$ cat src/rtl/pio_clkdiv_frac.sv
// Multi-channel fractional clock-enable generator for the PIO state machines.
// Each channel emits a one-cycle penable strobe every INT(+1) enabled cycles, dithered by a FRAC accumulator.
module pio_clkdiv_frac #(
    parameter int NUM_CH = 4,
    parameter int INT_W  = 16,
    parameter int FRAC_W = 8
) (
    input  logic                       clk,
    input  logic                       reset,
    input  logic [NUM_CH*INT_W-1:0]    div_int,
    input  logic [NUM_CH*FRAC_W-1:0]   div_frac,
    input  logic [NUM_CH-1:0]          enable,
    input  logic [NUM_CH-1:0]          restart,
    output logic [NUM_CH-1:0]          penable,
    output logic [NUM_CH-1:0]          pclk
);

    localparam logic [INT_W:0] CTR_ONE = {{INT_W{1'b0}}, 1'b1};

    for (genvar c = 0; c < NUM_CH; c++) begin : g_ch
        logic [INT_W:0]    ctr;
        logic [FRAC_W-1:0] acc;
        logic              pen_q;
        logic              pclk_q;
        logic [INT_W-1:0]  d_int;
        logic [FRAC_W-1:0] d_frac;
        logic [INT_W:0]    int_eff;
        logic [FRAC_W:0]   frac_sum;
        logic [INT_W:0]    reload;

        assign d_int  = div_int[c*INT_W +: INT_W];
        assign d_frac = div_frac[c*FRAC_W +: FRAC_W];

        // A zero divisor stands for 2^INT_W; the reload adds the accumulator carry for long intervals.
        assign int_eff  = (d_int == '0) ? {1'b1, {INT_W{1'b0}}} : {1'b0, d_int};
        assign frac_sum = {1'b0, acc} + {1'b0, d_frac};
        assign reload   = int_eff + {{INT_W{1'b0}}, frac_sum[FRAC_W]};

        always_ff @(posedge clk) begin
            if (reset || restart[c]) begin
                ctr    <= CTR_ONE;
                acc    <= '0;
                pen_q  <= 1'b0;
                pclk_q <= 1'b0;
            end else if (enable[c]) begin
                if (ctr == CTR_ONE) begin
                    pen_q  <= 1'b1;
                    pclk_q <= ~pclk_q;
                    acc    <= frac_sum[FRAC_W-1:0];
                    ctr    <= reload;
                end else begin
                    pen_q <= 1'b0;
                    ctr   <= ctr - CTR_ONE;
                end
            end else begin
                pen_q <= 1'b0;
            end
        end

        assign penable[c] = pen_q;
        assign pclk[c]    = pclk_q;
    end

endmodule

$ cat config.mk
export PLATFORM = asap7
export DESIGN_NAME = pio_clkdiv_frac
export DESIGN_NICKNAME = d
export VERILOG_FILES = /design/src/rtl/pio_clkdiv_frac.sv
export SDC_FILE = /design/constraint.sdc
export NUM_CORES = 1
export LEC_CHECK = 0
export ABC_AREA = 1
export ABC_CLOCK_PERIOD_IN_PS = 675
export BUFFER_PORTS_ARGS = -buffer_cell BUFx2_ASAP7_75t_R
export CAP_MARGIN = 10
export CORE_MARGIN = 1
export CORE_UTILIZATION = 45
export CORNER = WC
export CTS_BUF_LIST = BUFx2_ASAP7_75t_R BUFx4_ASAP7_75t_R BUFx8_ASAP7_75t_R
export CTS_CLUSTER_SIZE = 20
export DETAILED_ROUTE_END_ITERATION = 8
export PLACE_DENSITY_LB_ADDON = 0.1
export SLEW_MARGIN = 20
export SYNTH_ARGS = -nofsm -noshare
export SYNTH_HDL_FRONTEND = slang
export SYNTH_SLANG_ARGS = --single-unit
$ cat constraint.sdc
# times in ps, capacitances in fF
create_clock -name clk -period 675 [get_ports clk]
set_input_delay 33.75 -clock clk [delete_from_list [all_inputs] [get_ports clk]]
set_output_delay 33.75 -clock clk [all_outputs]
set_load 0.5 [all_outputs]
$ cat asap7_excerpts/config.mk
# Excerpt of asap7/config.mk
# A value set with ?= is a default, which the design's own settings replace.
export DONT_USE_CELLS          = *x1p*_ASAP7* *xp*_ASAP7*
export DONT_USE_CELLS          += SDF* ICG*
export IO_PLACER_H             ?= M4
export IO_PLACER_V             ?= M5
export PLACE_DENSITY ?= 0.60
export MIN_ROUTING_LAYER       ?= M2
export MIN_CLK_ROUTING_LAYER   ?= M4
export MAX_ROUTING_LAYER       ?= M7
$ cat asap7_excerpts/tech.lef
# Excerpt of asap7/lef/asap7_tech_1x_201209.lef
LAYER M2
  TYPE ROUTING ;
  DIRECTION HORIZONTAL ;
  WIDTH 0.018 ;
  PITCH 0.045 0.036 ;
END M2
LAYER M3
  TYPE ROUTING ;
  DIRECTION VERTICAL ;
  PITCH 0.036 ;
  WIDTH 0.018 ;
END M3
LAYER M4
  TYPE ROUTING ;
  DIRECTION HORIZONTAL ;
  PITCH 0.048 ;
  WIDTH 0.024 ;
END M4
LAYER M5
  TYPE ROUTING ;
  DIRECTION VERTICAL ;
  PITCH 0.048 ;
  WIDTH 0.024 ;
END M5
LAYER M6
  TYPE ROUTING ;
  DIRECTION HORIZONTAL ;
  PITCH 0.064 ;
  WIDTH 0.032 ;
END M6
LAYER M7
  TYPE ROUTING ;
  DIRECTION VERTICAL ;
  PITCH 0.064 ;
  WIDTH 0.032 ;
  TYPE ROUTING ;
  DIRECTION VERTICAL ;
END M7
# Excerpt of asap7/lef/asap7sc7p5t_28_R_1x_220121a.lef
SITE asap7sc7p5t
  CLASS CORE ;
  SIZE 0.054 BY 0.270 ;
END asap7sc7p5t
$ cat asap7_excerpts/setRC.tcl
# Excerpt of asap7/setRC.tcl
# Resistance in kohm and capacitance in fF, per um of wire. Final timing uses extracted values instead.
set_layer_rc -layer M2 -resistance 4.62311E-02 -capacitance 1.84542E-01
set_layer_rc -layer M3 -resistance 3.63251E-02 -capacitance 1.53955E-01
set_layer_rc -layer M4 -resistance 2.03083E-02 -capacitance 1.89434E-01
set_layer_rc -layer M5 -resistance 1.93005E-02 -capacitance 1.71593E-01
set_layer_rc -layer M6 -resistance 1.18619E-02 -capacitance 1.76146E-01
set_layer_rc -layer M7 -resistance 1.25311E-02 -capacitance 1.47030E-01
set_wire_rc -signal -resistance 3.23151E-02 -capacitance 1.73323E-01
set_wire_rc -clock -resistance 5.13971E-02 -capacitance 1.44549E-01
$ cat asap7_excerpts/cells.lib
/* Parts of the Liberty data used for synthesis and timing (excerpt, values as in the source).
   Cells: for some kinds of gate, the type with the most total area after synthesis of run 1. It
   also covers part of the worst setup path after synthesis of run 1. Some of that path's arcs have
   their delay table, with only the index points near the path's slews and loads. Of an arc's
   conditions, only those that set its delay on the path are kept. The other tables are samples, cut
   to their first index points. Units and nominal conditions, the same in each file, are given once.
   Other cells, attributes and tables are omitted. */
/* asap7/lib/NLDM/asap7sc7p5t_AO_RVT_SS_nldm_211120.lib.gz */
library (asap7sc7p5t_AO_RVT_SS_nldm_211120) {
  delay_model : table_lookup;
  capacitive_load_unit (1,ff);
  leakage_power_unit : "1pW";
  time_unit : "1ps";
  voltage_unit : "1V";
  input_threshold_pct_fall : 50;
  input_threshold_pct_rise : 50;
  nom_temperature : 100;
  nom_voltage : 0.63;
  output_threshold_pct_fall : 50;
  output_threshold_pct_rise : 50;
  slew_lower_threshold_pct_fall : 10;
  slew_lower_threshold_pct_rise : 10;
  slew_upper_threshold_pct_fall : 90;
  slew_upper_threshold_pct_rise : 90;
  operating_conditions (PVT_0P63V_100C) {
    process : 1;
    temperature : 100;
    voltage : 0.63;
  }
  lu_table_template (delay_template_7x7_x1) {
    variable_1 : input_net_transition;
    variable_2 : total_output_net_capacitance;
  }
  power_lut_template (power_template_7x7_x1) {
    variable_1 : input_transition_time;
    variable_2 : total_output_net_capacitance;
  }
  cell (AOI21x1_ASAP7_75t_R) {
    area : 0.11664;
    leakage_power () {
      value : 1808.77;
    }
    pin (Y) {
      direction : output;
      function : "(!A1 * !B) + (!A2 * !B)";
      timing () {
        related_pin : "A2";
        timing_sense : negative_unate;
        timing_type : combinational;
        cell_fall (delay_template_7x7_x1) {
          index_1 ("20, 40");
          index_2 ("1.44, 2.88, 5.76, 11.52");
          values ( \
            "18.0327, 24.4116, 37.0325, 62.1217", \
            "22.541, 29.6529, 42.3561, 67.3066" \
          );
        }
      }
      internal_power () {
        related_pin : "B";
        when : "(!A1 * !A2)";
        rise_power (power_template_7x7_x1) {
          index_1 ("5, 10");
          index_2 ("0.36, 0.72");
          values ( \
            "0.200652, 0.203109", \
            "0.197194, 0.198497" \
          );
        }
      }
    }
    pin (A1) {
      direction : input;
      capacitance : 1.02945;
    }
    pin (A2) {
      direction : input;
      capacitance : 0.885352;
    }
    pin (B) {
      direction : input;
      capacitance : 1.06635;
    }
  }
}
/* asap7/lib/NLDM/asap7sc7p5t_OA_RVT_SS_nldm_211120.lib.gz */
library (asap7sc7p5t_OA_RVT_SS_nldm_211120) {
  lu_table_template (delay_template_7x7_x1) {
    variable_1 : input_net_transition;
    variable_2 : total_output_net_capacitance;
  }
  cell (OAI22x1_ASAP7_75t_R) {
    area : 0.1458;
    pin (Y) {
      direction : output;
      function : "(!A1 * !A2) + (!B1 * !B2)";
      timing () {
        related_pin : "B1";
        timing_sense : negative_unate;
        timing_type : combinational;
        when : "(A1 * A2 * !B2)";
        cell_rise (delay_template_7x7_x1) {
          index_1 ("20, 40, 80");
          index_2 ("0.72, 1.44");
          values ( \
            "21.4183, 26.0464", \
            "25.8588, 31.0012", \
            "32.1424, 38.3522" \
          );
        }
      }
    }
    pin (A1) {
      direction : input;
      capacitance : 0.986373;
    }
    pin (A2) {
      direction : input;
      capacitance : 1.12479;
    }
    pin (B1) {
      direction : input;
      capacitance : 0.900174;
    }
    pin (B2) {
      direction : input;
      capacitance : 1.03847;
    }
  }
}
/* asap7/lib/NLDM/asap7sc7p5t_SEQ_RVT_SS_nldm_220123.lib */
library (asap7sc7p5t_SEQ_RVT_SS_nldm_220123) {
  lu_table_template (delay_template_7x7) {
    variable_1 : input_net_transition;
    variable_2 : total_output_net_capacitance;
  }
  power_lut_template (passive_power_template_7x1) {
    variable_1 : input_transition_time;
  }
  cell (DFFHQNx1_ASAP7_75t_R) {
    area : 0.2916;
    leakage_power () {
      value : 3148.24;
    }
    pin (QN) {
      direction : output;
      function : "IQN";
      timing () {
        related_pin : "CLK";
        timing_sense : non_unate;
        timing_type : rising_edge;
        cell_rise (delay_template_7x7) {
          index_1 ("5, 10");
          index_2 ("1.44, 2.88");
          values ( \
            "76.5347, 89.0468", \
            "78.3365, 90.8545" \
          );
        }
      }
    }
    pin (CLK) {
      direction : input;
      capacitance : 0.446638;
      internal_power () {
        when : "(!D * !QN)";
        fall_power (passive_power_template_7x1) {
          index_1 ("5, 10");
          values ( \
            "0.451302, 0.449199" \
          );
        }
      }
    }
    pin (D) {
      direction : input;
      capacitance : 0.524726;
    }
    ff (IQN,IQNN) {
      clocked_on : "CLK";
      next_state : "!D";
    }
  }
}
/* asap7/lib/NLDM/asap7sc7p5t_SIMPLE_RVT_SS_nldm_211120.lib.gz */
library (asap7sc7p5t_SIMPLE_RVT_SS_nldm_211120) {
  lu_table_template (delay_template_7x7_x1) {
    variable_1 : input_net_transition;
    variable_2 : total_output_net_capacitance;
  }
  cell (FAx1_ASAP7_75t_R) {
    area : 0.20412;
    pin (CON) {
      direction : output;
      function : "(!A * !B) + (!A * !CI) + (!B * !CI)";
      timing () {
        related_pin : "CI";
        timing_sense : negative_unate;
        timing_type : combinational;
        when : "(!A * B)";
        cell_rise (delay_template_7x7_x1) {
          index_1 ("20, 40, 80");
          index_2 ("0.72, 1.44, 2.88, 5.76");
          values ( \
            "32.0129, 41.5366, 60.1928, 97.097", \
            "38.159, 47.5405, 66.3862, 103.154", \
            "48.9991, 60.1423, 78.7871, 115.905" \
          );
        }
      }
    }
    pin (SN) {
      direction : output;
      function : "(A * B * !CI) + (A * !B * CI) + (!A * B * CI) + (!A * !B * !CI)";
    }
    pin (A) {
      direction : input;
      capacitance : 1.68142;
    }
    pin (B) {
      direction : input;
      capacitance : 1.83977;
    }
    pin (CI) {
      direction : input;
      capacitance : 1.3961;
    }
  }
  cell (NAND2x1_ASAP7_75t_R) {
    area : 0.08748;
    leakage_power () {
      value : 1019.9;
    }
    pin (Y) {
      direction : output;
      function : "(!A) + (!B)";
      timing () {
        related_pin : "A";
        timing_sense : negative_unate;
        timing_type : combinational;
        cell_rise (delay_template_7x7_x1) {
          index_1 ("5, 10, 20, 40");
          index_2 ("0.72, 1.44");
          values ( \
            "15.0962, 19.883", \
            "16.7544, 21.5823", \
            "20.3222, 25.1208", \
            "27.0473, 32.5429" \
          );
        }
      }
    }
    pin (A) {
      direction : input;
      capacitance : 0.924899;
    }
    pin (B) {
      direction : input;
      capacitance : 0.924444;
    }
  }
  cell (NOR2x1_ASAP7_75t_R) {
    area : 0.08748;
    leakage_power () {
      value : 1352.53;
    }
    pin (Y) {
      direction : output;
      function : "(!A * !B)";
    }
    pin (A) {
      direction : input;
      capacitance : 0.940205;
    }
    pin (B) {
      direction : input;
      capacitance : 0.955654;
    }
  }
  cell (XOR2x2_ASAP7_75t_R) {
    area : 0.16038;
    pin (Y) {
      direction : output;
      function : "(A * !B) + (!A * B)";
      timing () {
        related_pin : "A";
        timing_sense : negative_unate;
        timing_type : combinational;
        when : "B";
        cell_fall (delay_template_7x7_x1) {
          index_1 ("20, 40, 80");
          index_2 ("1.44, 2.88");
          values ( \
            "43.435, 47.949", \
            "48.8812, 53.4077", \
            "56.2571, 60.7803" \
          );
        }
      }
    }
    pin (A) {
      direction : input;
      capacitance : 0.847255;
    }
    pin (B) {
      direction : input;
      capacitance : 0.901156;
    }
  }
}
### After elaboration in Yosys (flattened, before gate mapping)

Cells that the tools add are included.

| operators by class | value |
|---|---|
| equality and inequality tests | 4 |
| $add $sub $neg | 12 |
| reduce and logical (&&, ||, !) cells | 16 |
| bitwise operators | 8 |
| muxes and demuxes | 12 |

Operators by type and width:

| cell | number |
|---|---|
| 2-to-1 mux 17 bit | 8 |
| adder 17 x 1 -> 17 bit | 4 |
| equality test 17 x 1 -> 1 bit, second input constant | 4 |
| subtractor 17 x 1 -> 17 bit, second input constant | 4 |
| zero test 16 bit | 4 |
| adder 8 x 8 -> 9 bit | 4 |
| inverter 1 bit | 8 |
| AND reduction 2 bit | 4 |
| OR reduction 2 bit | 4 |
| logical OR 1 bit | 4 |
| 2-to-1 mux 1 bit | 4 |

| word-level totals | value |
|---|---|
| output and inout bits | 8 |
| flip-flop bits (word level) | 108 |
| logic and storage cells | 68 |

### Logic depth before layout (Yosys ltp)

Gate-level depths: netlist of run 1.

| logic depth | value |
|---|---|
| depth in word-level cells | 4 |
| gate-level depth with buffers | 14 |

### Worst setup path before layout of run 1

Ideal clock, no wire load.

| timing path | value |
|---|---|
| path type | register to register |
| from | reg g_ch[1].acc[0] |
| to | reg g_ch[1].acc[7] |
| period minus slack after synthesis | 556.9 ps |
| path buffers | 1 |
| arrival | 529.3 ps |
| path slack | 118.1 ps |
| cell stages (with the launch flop) | 13 |
| path through | DFFHQNx1 NOR2x1 FAx1 INVx1 AOI22x1 AOI21x1 FAx1 NOR2x1 OAI22x1 XOR2x2 NAND2x1 OA211x2 BUFx2 |

| between the ends | value |
|---|---|
| cells in the longest elaborated chain, start to end | 1 |

RTL lines:

| what | RTL line | source |
|---|---|---|
| start: declaration | 22 | `logic [FRAC_W-1:0] acc;` |
| start signal: assignment | 49 | `acc <= frac_sum[FRAC_W-1:0];` |
| adder 8 x 8 -> 9 bit | 36 | `assign frac_sum = {1'b0, acc} + {1'b0, d_frac};` |

No other way between the ends.
A chain may end at the register's enable or synchronous reset.

### Worst setup path after layout of run 1

| timing path | value |
|---|---|
| from | reg g_ch[1].acc[0] |
| to | reg g_ch[1].ctr[14] |

| between the ends | value |
|---|---|
| cells in the longest elaborated chain, start to end | 3 |

RTL lines:

| what | RTL line | source |
|---|---|---|
| adder 8 x 8 -> 9 bit | 36 |  |
| adder 17 x 1 -> 17 bit | 37 | `assign reload = int_eff + {{INT_W{1'b0}}, frac_sum[FRAC_W]};` |
| 2-to-1 mux 17 bit | 46 | `if (ctr == CTR_ONE) begin` |
| end signal: assignment | 50 | `ctr <= reload;` |
| end signal: assignment | 53 | `ctr <= ctr - CTR_ONE;` |
| end: declaration | 21 | `logic [INT_W:0] ctr;` |

No other way between the ends.

### Cells and area after synthesis of run 1, for the excerpt's cell types

Instances and area:

| cell | number | area of all instances (um^2) |
|---|---|---|
| DFFHQNx1 | 108 | 31.493 |
| AOI21x1 | 84 | 9.798 |
| NAND2x1 | 90 | 7.873 |
| NOR2x1 | 89 | 7.786 |
| XOR2x2 | 42 | 6.736 |
| FAx1 | 11 | 2.245 |
| OAI22x1 | 4 | 0.583 |
| types not in the excerpt (36) | 695 | 62.752 |
| all cells | 1,123 | 129.266 |

### Worst setup path after synthesis of run 1, arc by arc

Ideal clock, no wire load.

| launch | value |
|---|---|
| path type | register to register |
| launch clock arrival | 0.0 ps |

Arc by arc:

| cell | arc | edges | input transition (ps) | load (fF) | cell delay (ps) | arrival at the output (ps) |
|---|---|---|---|---|---|---|
| DFFHQNx1 | CLK to QN | rise to rise | 0.0 | 2.58 | 84.7 | 84.7 |
| NOR2x1 | A to Y | rise to fall | 54.8 | 1.40 | 31.9 | 116.6 |
| FAx1 | CI to CON | fall to rise | 31.4 | 3.54 | 72.1 | 188.7 |
| INVx1 | A to Y | rise to fall | 129.8 | 1.41 | 39.1 | 227.8 |
| AOI22x1 | B1 to Y | fall to rise | 43.1 | 0.89 | 28.5 | 256.3 |
| AOI21x1 | A2 to Y | rise to fall | 33.7 | 3.63 | 31.3 | 287.6 |
| FAx1 | CI to CON | fall to rise | 43.3 | 1.36 | 47.5 | 335.2 |
| NOR2x1 | A to Y | rise to fall | 73.9 | 1.92 | 40.6 | 375.7 |
| OAI22x1 | B1 to Y | fall to rise | 40.9 | 0.78 | 26.5 | 402.2 |
| XOR2x2 | A to Y | rise to fall | 34.6 | 0.89 | 45.7 | 447.9 |
| NAND2x1 | A to Y | fall to rise | 16.1 | 0.36 | 16.6 | 464.4 |
| OA211x2 | B to Y | rise to rise | 23.1 | 0.51 | 39.5 | 503.9 |
| BUFx2 | A to Y | rise to rise | 16.9 | 0.52 | 25.4 | 529.3 |

| end of the path | value |
|---|---|
| arrival | 529.3 ps |
| required time | 647.4 ps |
| path slack | 118.1 ps |

==> results_dict.tcl, run 1 <==
set metrics [dict create \
    status "finished clean" \
    dr_wl_m3_um 1250 \
    fin_crit_ps 598.6 \
    drtAntennaViolNets 0 \
    yosysMostFrequentCell "INVx1" \
    irDropWorstVdd_uv 1268 \
    synthTopCellsByCount "155 x INVx1, 108 x DFFHQNx1, 91 x AO21x1, 90 x NAND2x1, 89 x NOR2x1" \
    synth_adder_area_share_pct 2.245 \
    fp.dieH_um 18.95 \
    dp.cells 1325 \
    drv_cap 0 \
    die-area_um2 359.0 \
    syn_inst 1123 \
    finalNetCount 1417 \
    reg2reg_depth 13 \
    r2r_slack_ps 76 \
    r2r-end "g_ch[1].ctr[14]$_SDFFE_PP0P_" \
    finalCritPeriodShare_pct 88.68 \
    worstPathRequired_ps 760 \
    cp_max_fo 7 \
    path_clk_slew_ps 50 \
    synth_comb_area_leader "simple AND/OR/NAND/NOR gates" \
    pre_cts_slack_ps 93.87 \
    grt_max_degree 21 \
    setup_violations 0 \
    cts_buffers 9 \
    yosys_most_used_dff "DFFHQNx1" \
    hp-class "input pin to register" \
    clock_latency_ps 102 \
    holdCritStartpoint "restart[3]" \
    wl_m4_um 126 \
    cts_tree "done" \
    core-area_um2 282.9 \
    cts_root_buf "BUFx4" \
    holdPathStages 4 \
    cts_sinks 108 \
    io_pins 114 \
    viasPerCell 6.889 \
    max_freq_mhz 1671 \
    drc 0 \
    grt.total_usage_pct 9.026 \
    wl_m2_um 1143 \
    port_buffers 113 \
    finClkSkew_ps 8.768 \
    area_growth_pct 13.25 \
    slew_headroom_pct 31.37 \
    grt_pass1_wl_um 4328 \
    die_x_um 18.95 \
    synth_compound_gate_area_share_pct 26.96 \
    synth-simple-area-share_pct 29.83 \
    synthesis.nets 1240 \
    routed-via-count 9838 \
    fin_tns_setup_ps 0 \
    firstDrtPassIters 4 \
    synth.largest_area_cell "DFFHQNx1" \
    nFillCells 1648 \
    synthArstFlopShare_pct 0 \
    cts_buffer_depth 2 \
    synth_xor_area_share_pct 8.719 \
    wirelength_um 2627 \
    reg2reg_from "g_ch[1].acc[0]$_SDFFE_PP0P_" \
    setup_ws_ps 76.43 \
    overflow 0 \
    arrival_ps 684 \
    hpwl_um 2035 \
    synth_warnings 1 \
    antenna_cells 0 \
    syn_area_um2 129.3 \
    synth.distinct_cells 43 \
    rsz0062_at_grt "false" \
    gp_congestion 0.5467 \
    critPathLaunchType "register" \
    drive_above_1_share_pct 34.97 \
    fin_cells 1428 \
    first_iter_violations 153 \
    wl_per_cell_um 1.840 \
    synth_top_area_share_pct 24.36 \
    worstSetupPathType "register to register" \
    p_per_area_mw_per_mm2 2819 \
    rows 62 \
    start_util_pct 45.69 \
    yosysSeqAreaShare_pct 24.36 \
    slew_viol_final 0 \
    synth-seq-cells 108 \
    hold_violations 0 \
    p_leak_nw 1712 \
    grt_pass1_vias 9528 \
    tightestPinTransition_ps 219.6 \
    synthTopCellsByArea "DFFHQNx1 24%, AOI21x1 7.6%, AO21x1 6.2%" \
    avgSynthCellArea_um2 0.1151 \
    endpoint_kind "register" \
    cts.htree.levels 3 \
    hold_end "g_ch[3].acc[2]$_SDFFE_PP0P_" \
]
[worst max-delay path, cell delays in order (launching register included)]
cell and delay [ps]:
DFFHQNx1 103, NOR2x1 34, FAx1 79, INVx1 42, AOI22x1 30, AOI21x1 33, NAND2x2 29, AOI21x1 46
NAND3x1 52, NOR3x2 40, NAND3x1 25, BUFx2 32, NAND2x1 15, AOI21x1 18
[where the power goes]
part	total [W]	switching, W	internal (W)
Combinational	0.000168	0.0000885	0.0000785
Clock	0.0000733	0.0000510	0.0000223
Sequential	0.000171	0.00000865	0.000162
[stage by stage]
stage	hold WS, ps	area (um2)	utilization, %	total power, W
finish	2.963	146.4	51.74	0.0004126
floorplan	44.95	129.3	-	0.0003110
global route	1.106	146.4	51.74	0.0004286
global placement	77.47	138.6	48.97	0.0003388
CTS	0.5158	146.0	51.61	0.0004156
detailed placement	78.42	138.6	48.97	0.0003389
[layout by cell type, fill, tap and decap left out, drive strengths merged]
cell type / netlist / routed
OA21: 70 / 70
FA: 11 / 11
AO22: 3 / 3
AO32: 2 / 2
NOR2: 92 / 92
XOR2: 43 / 43
AO21: 91 / 91
OR2: 6 / 6
BUF: 39 / 215
OR3: 29 / 29
OR4: 9 / 9
OAI21: 45 / 45
OR5: 6 / 6
INV: 163 / 168
AND2: 58 / 58
OA22: 2 / 2
AOI22: 3 / 3
OAI22: 4 / 4
AO221: 2 / 2
NAND2: 96 / 96
OA211: 7 / 7
AND4: 19 / 19
NOR3: 5 / 5
AOI221: 8 / 8
MAJ: 5 / 5
AND3: 70 / 70
AND5: 5 / 5
XNOR2: 27 / 27
NAND3: 11 / 11
DFFHQN: 108 / 108
AOI21: 84 / 84
[routing by layer]
layer | global-route usage [%] | share of wire (%) | up-vias
M5 | 2.806 | 4.0 | 0
M3 | 18.13 | 48 | 340
M4 | 1.818 | 4.8 | 88
M7 | 0 | 0 | -
M1 | - | - | 4070
M2 | 21.16 | 44 | 5340
M6 | 0 | 0 | 0
[cells by family after synthesis]
family                   Yosys count
buffers and inverters            202
adder cells (fa/ha/maj)           16
AND/OR/NAND/NOR                  406
flip-flops                       108
AO/OA/AOI/OAI                    321
XOR/XNOR                          70
[flip-flops by register name (all words and copies together) (netlist names)]
register	cells
g_ch.acc	32
g_ch.ctr	68
g_ch.pclk_q	4
g_ch.pen_q	4
[final cells by class]
type	instances	area, um2	area share, %
multi-input cells	813	87.58	59.82
well taps	124	3.616	2.470
clock inverters	5	0.3499	0.2390
clock buffers	10	0.9914	0.6772
inverters	163	7.334	5.009
flip-flops and latches	108	31.49	21.51
repair buffers	205	15.03	10.27
[how the worst max path moves through the flow]
stage | to | from
after detailed placement | g_ch[1].ctr[15]$_SDFFE_PP0P_ | g_ch[1].acc[0]$_SDFFE_PP0P_
after floorplan | g_ch[1].acc[7]$_SDFFE_PP0P_ | g_ch[1].acc[0]$_SDFFE_PP0P_
after global placement | g_ch[1].ctr[15]$_SDFFE_PP0P_ | g_ch[1].acc[0]$_SDFFE_PP0P_
final | g_ch[1].ctr[14]$_SDFFE_PP0P_ | g_ch[1].acc[0]$_SDFFE_PP0P_
after global routing | g_ch[1].ctr[14]$_SDFFE_PP0P_ | g_ch[1].acc[0]$_SDFFE_PP0P_
after CTS | g_ch[1].ctr[14]$_SDFFE_PP0P_ | g_ch[1].acc[0]$_SDFFE_PP0P_
[repair_timing]
action,CTS,global route
gates resized for setup,0,0
setup buffers,0,0
hold endpoints to repair,64,2
hold buffers,84,2
No activity file was read; power rests on OpenSTA's default activity.
==> run 2, diff against run 1 <==
--- a/config.mk
+++ b/config.mk
@@ -6,7 +6,7 @@
 export NUM_CORES = 1
 export LEC_CHECK = 0
 export ABC_AREA = 1
-export ABC_CLOCK_PERIOD_IN_PS = 675
+export ABC_CLOCK_PERIOD_IN_PS = 606
 export BUFFER_PORTS_ARGS = -buffer_cell BUFx2_ASAP7_75t_R
 export CAP_MARGIN = 10
 export CORE_MARGIN = 1
@@ -16,6 +16,7 @@
 export CTS_CLUSTER_SIZE = 20
 export DETAILED_ROUTE_END_ITERATION = 8
 export PLACE_DENSITY_LB_ADDON = 0.1
+export RECOVER_POWER = 25
 export SLEW_MARGIN = 20
 export SYNTH_ARGS = -nofsm -noshare
 export SYNTH_HDL_FRONTEND = slang
==> constraint.sdc (replaced) <==
# times in ps, capacitances in fF
create_clock -name clk -period 606 [get_ports clk]
set_input_delay 30.3 -clock clk [delete_from_list [all_inputs] [get_ports clk]]
set_output_delay 30.3 -clock clk [all_outputs]
set_load 0.5 [all_outputs]
==> results_dict.tcl, run 2 (synthesis results as in run 1) <==
set metrics [dict create \
    status "finished clean" \
    p_total_w 0.0004671 \
    slew_headroom_pct 26.58 \
    wirelength_um 2683 \
    endpoint_kind "register" \
    top_register "g_ch.ctr" \
    cpPeakStageDelay_ps 103 \
    fin_crit_ps 573.2 \
    cp_max_fo 7 \
    cts.htree.levels 3 \
    cts_sinks 108 \
    p_leak_nw 1751 \
    rsz0062_at_grt "false" \
    fin_tns_setup_ps 0 \
    die-area_um2 359.0 \
    irDropWorstVdd_uv 1346 \
    dp.cells 1333 \
    tightestPinTransition_ps 234.9 \
    rows 62 \
    drv_cap 0 \
    first_iter_violations 196 \
    ctsResizeCount 0 \
    hp-class "input pin to register" \
    fin_cells 1461 \
    antenna_cells 0 \
    cts_root_buf "BUFx4" \
    final_common_cell "BUFx2" \
    clock_latency_ps 103 \
    hold_violations 0 \
    dr_wl_m3_um 1283 \
    grt_pass1_vias 9558 \
    path_clk_slew_ps 49 \
    m3_usage_pct 17.99 \
    cp_num_buf_inv 1 \
    drive_above_1_share_pct 36.42 \
    drtAntennaViolNets 0 \
    arrival_ps 653 \
    crit_top_cell "AOI21x1" \
    fp.dieH_um 18.95 \
    reg_top3 "g_ch.ctr: 68 flops, g_ch.acc: 32 flops" \
    dpl_cell_area_um2 139.1 \
    grt_pass1_wl_um 4379 \
    path_delay_family "compound AO/OA/AOI/OAI gates" \
    grt.total_usage_pct 9.196 \
    wl_m4_um 140 \
    wl_per_cell_um 1.836 \
    firstDrtPassIters 4 \
    cts_buffers 9 \
    hpwl_um 2050 \
    gp_congestion 0.5692 \
    grt_busiest_layer "M2" \
    worstPathRequired_ps 686 \
    max_freq_mhz 1745 \
    routed-via-count 10030 \
    grt_util_m4_pct 2.175 \
    slew_viol_final 0 \
    finClkSkew_ps 8.203 \
    grt_max_degree 23 \
    final_util_pct 52.57 \
    crit_slowest_cell "DFFHQNx1" \
    cts_tree "done" \
    port_buffers 113 \
    cp_cell_sequence "NOR2x1 -> FAx1 -> AO21x1 -> AOI21x1 -> NAND2x2 -> AOI21x1 -> AND2x4 -> NAND2x2 -> NOR2x1 -> AOI21x1 -> OAI21x1 -> BUFx2 -> AOI21x1" \
    io_pins 114 \
    wl_m2_um 1151 \
    die_x_um 18.95 \
    viasPerCell 6.862 \
    drc 0 \
    setup_violations 0 \
    critPathLaunchType "register" \
    finalNetCount 1451 \
    cts_buffer_depth 2 \
    start_util_pct 45.69 \
    largest_reg_flops 68 \
    fin_area_um2 148.7 \
    area_growth_pct 15.07 \
    core-area_um2 282.9 \
    finalCritPeriodShare_pct 94.58 \
    grt_use_m2_pct 21.89 \
    worstSetupPathType "register to register" \
    p_per_area_mw_per_mm2 3140 \
    mostFrequentLayoutCells "239 x BUFx2, 155 x INVx1, 108 x DFFHQNx1" \
    overflow 0 \
]
==> run 2: layout make-up <==
class,instances,area [um2]
Fill cell,1612,134.2
Multi-Input combinational cell,813,87.47
Sequential cell,108,31.49
Timing Repair Buffer,239,17.42
Inverter,163,7.334
Tap cell,124,3.616
Clock buffer,10,1.094
Clock inverter,4,0.3208
==> run 2: path summary, 6_finish.rpt <==
| path | start | end | slack, ps | cells past startpoint |
|---|---|---|---|---|
| setup / recovery | g_ch[3].acc[0]$_SDFFE_PP0P_ | g_ch[3].ctr[12]$_SDFFE_PP0P_ | 33 | 13 |
| hold / removal | div_frac[8] | g_ch[1].acc[0]$_SDFFE_PP0P_ | 5 | 5 |
| setup reg to reg | g_ch[3].acc[0]$_SDFFE_PP0P_ | g_ch[3].ctr[12]$_SDFFE_PP0P_ | 33 | 13 |
| hold reg to reg | g_ch[3].acc[1]$_SDFFE_PP0P_ | g_ch[3].acc[1]$_SDFFE_PP0P_ | 77 | 1 |
==> run 2: per-stage QoR <==
step / hold WS [ps] / setup WS [ps]
finish: 5.273 / 32.83
global route: 0.03743 / 4.330
CTS: 0.2371 / 20.49
detailed placement: 76.15 / 52.74
global placement: 76.05 / 59.37
floorplan: 41.50 / 49.11
==> run 2: layer usage <==
layer	part of all wire (%)	vias up
M1	-	4134
M2	43	5443
M3	48	363
M4	5.2	86
M5	4.0	0
M6	0	0
M7	0	-
==> run 2: power breakdown <==
group / switching, W / total [W] / internal (W) / leakage, nW
combinational: 0.0000996 / 0.000191 / 0.0000904 / 1450
clock: 0.0000573 / 0.0000853 / 0.0000280 / 23.1
sequential: 0.00000964 / 0.000190 / 0.000180 / 283
==> run 2: repair_timing <==
action / in CTS / in global routing
hold endpoints to repair: 73 / 4
endpoints found under the setup margin: 0 / 3
hold buffers: 105 / 4
setup buffers: 0 / 5
==> run 2: worst reg2reg max path, stage by stage, from the launching register on <==
cell and delay (ps):
DFFHQNx1 103, NOR2x1 36, FAx1 53, AO21x1 46, AOI21x1 34, NAND2x2 27
AOI21x1 49, AND2x4 54, NAND2x2 27, NOR2x1 30, AOI21x1 25, OAI21x1 19
BUFx2 32, AOI21x1 16
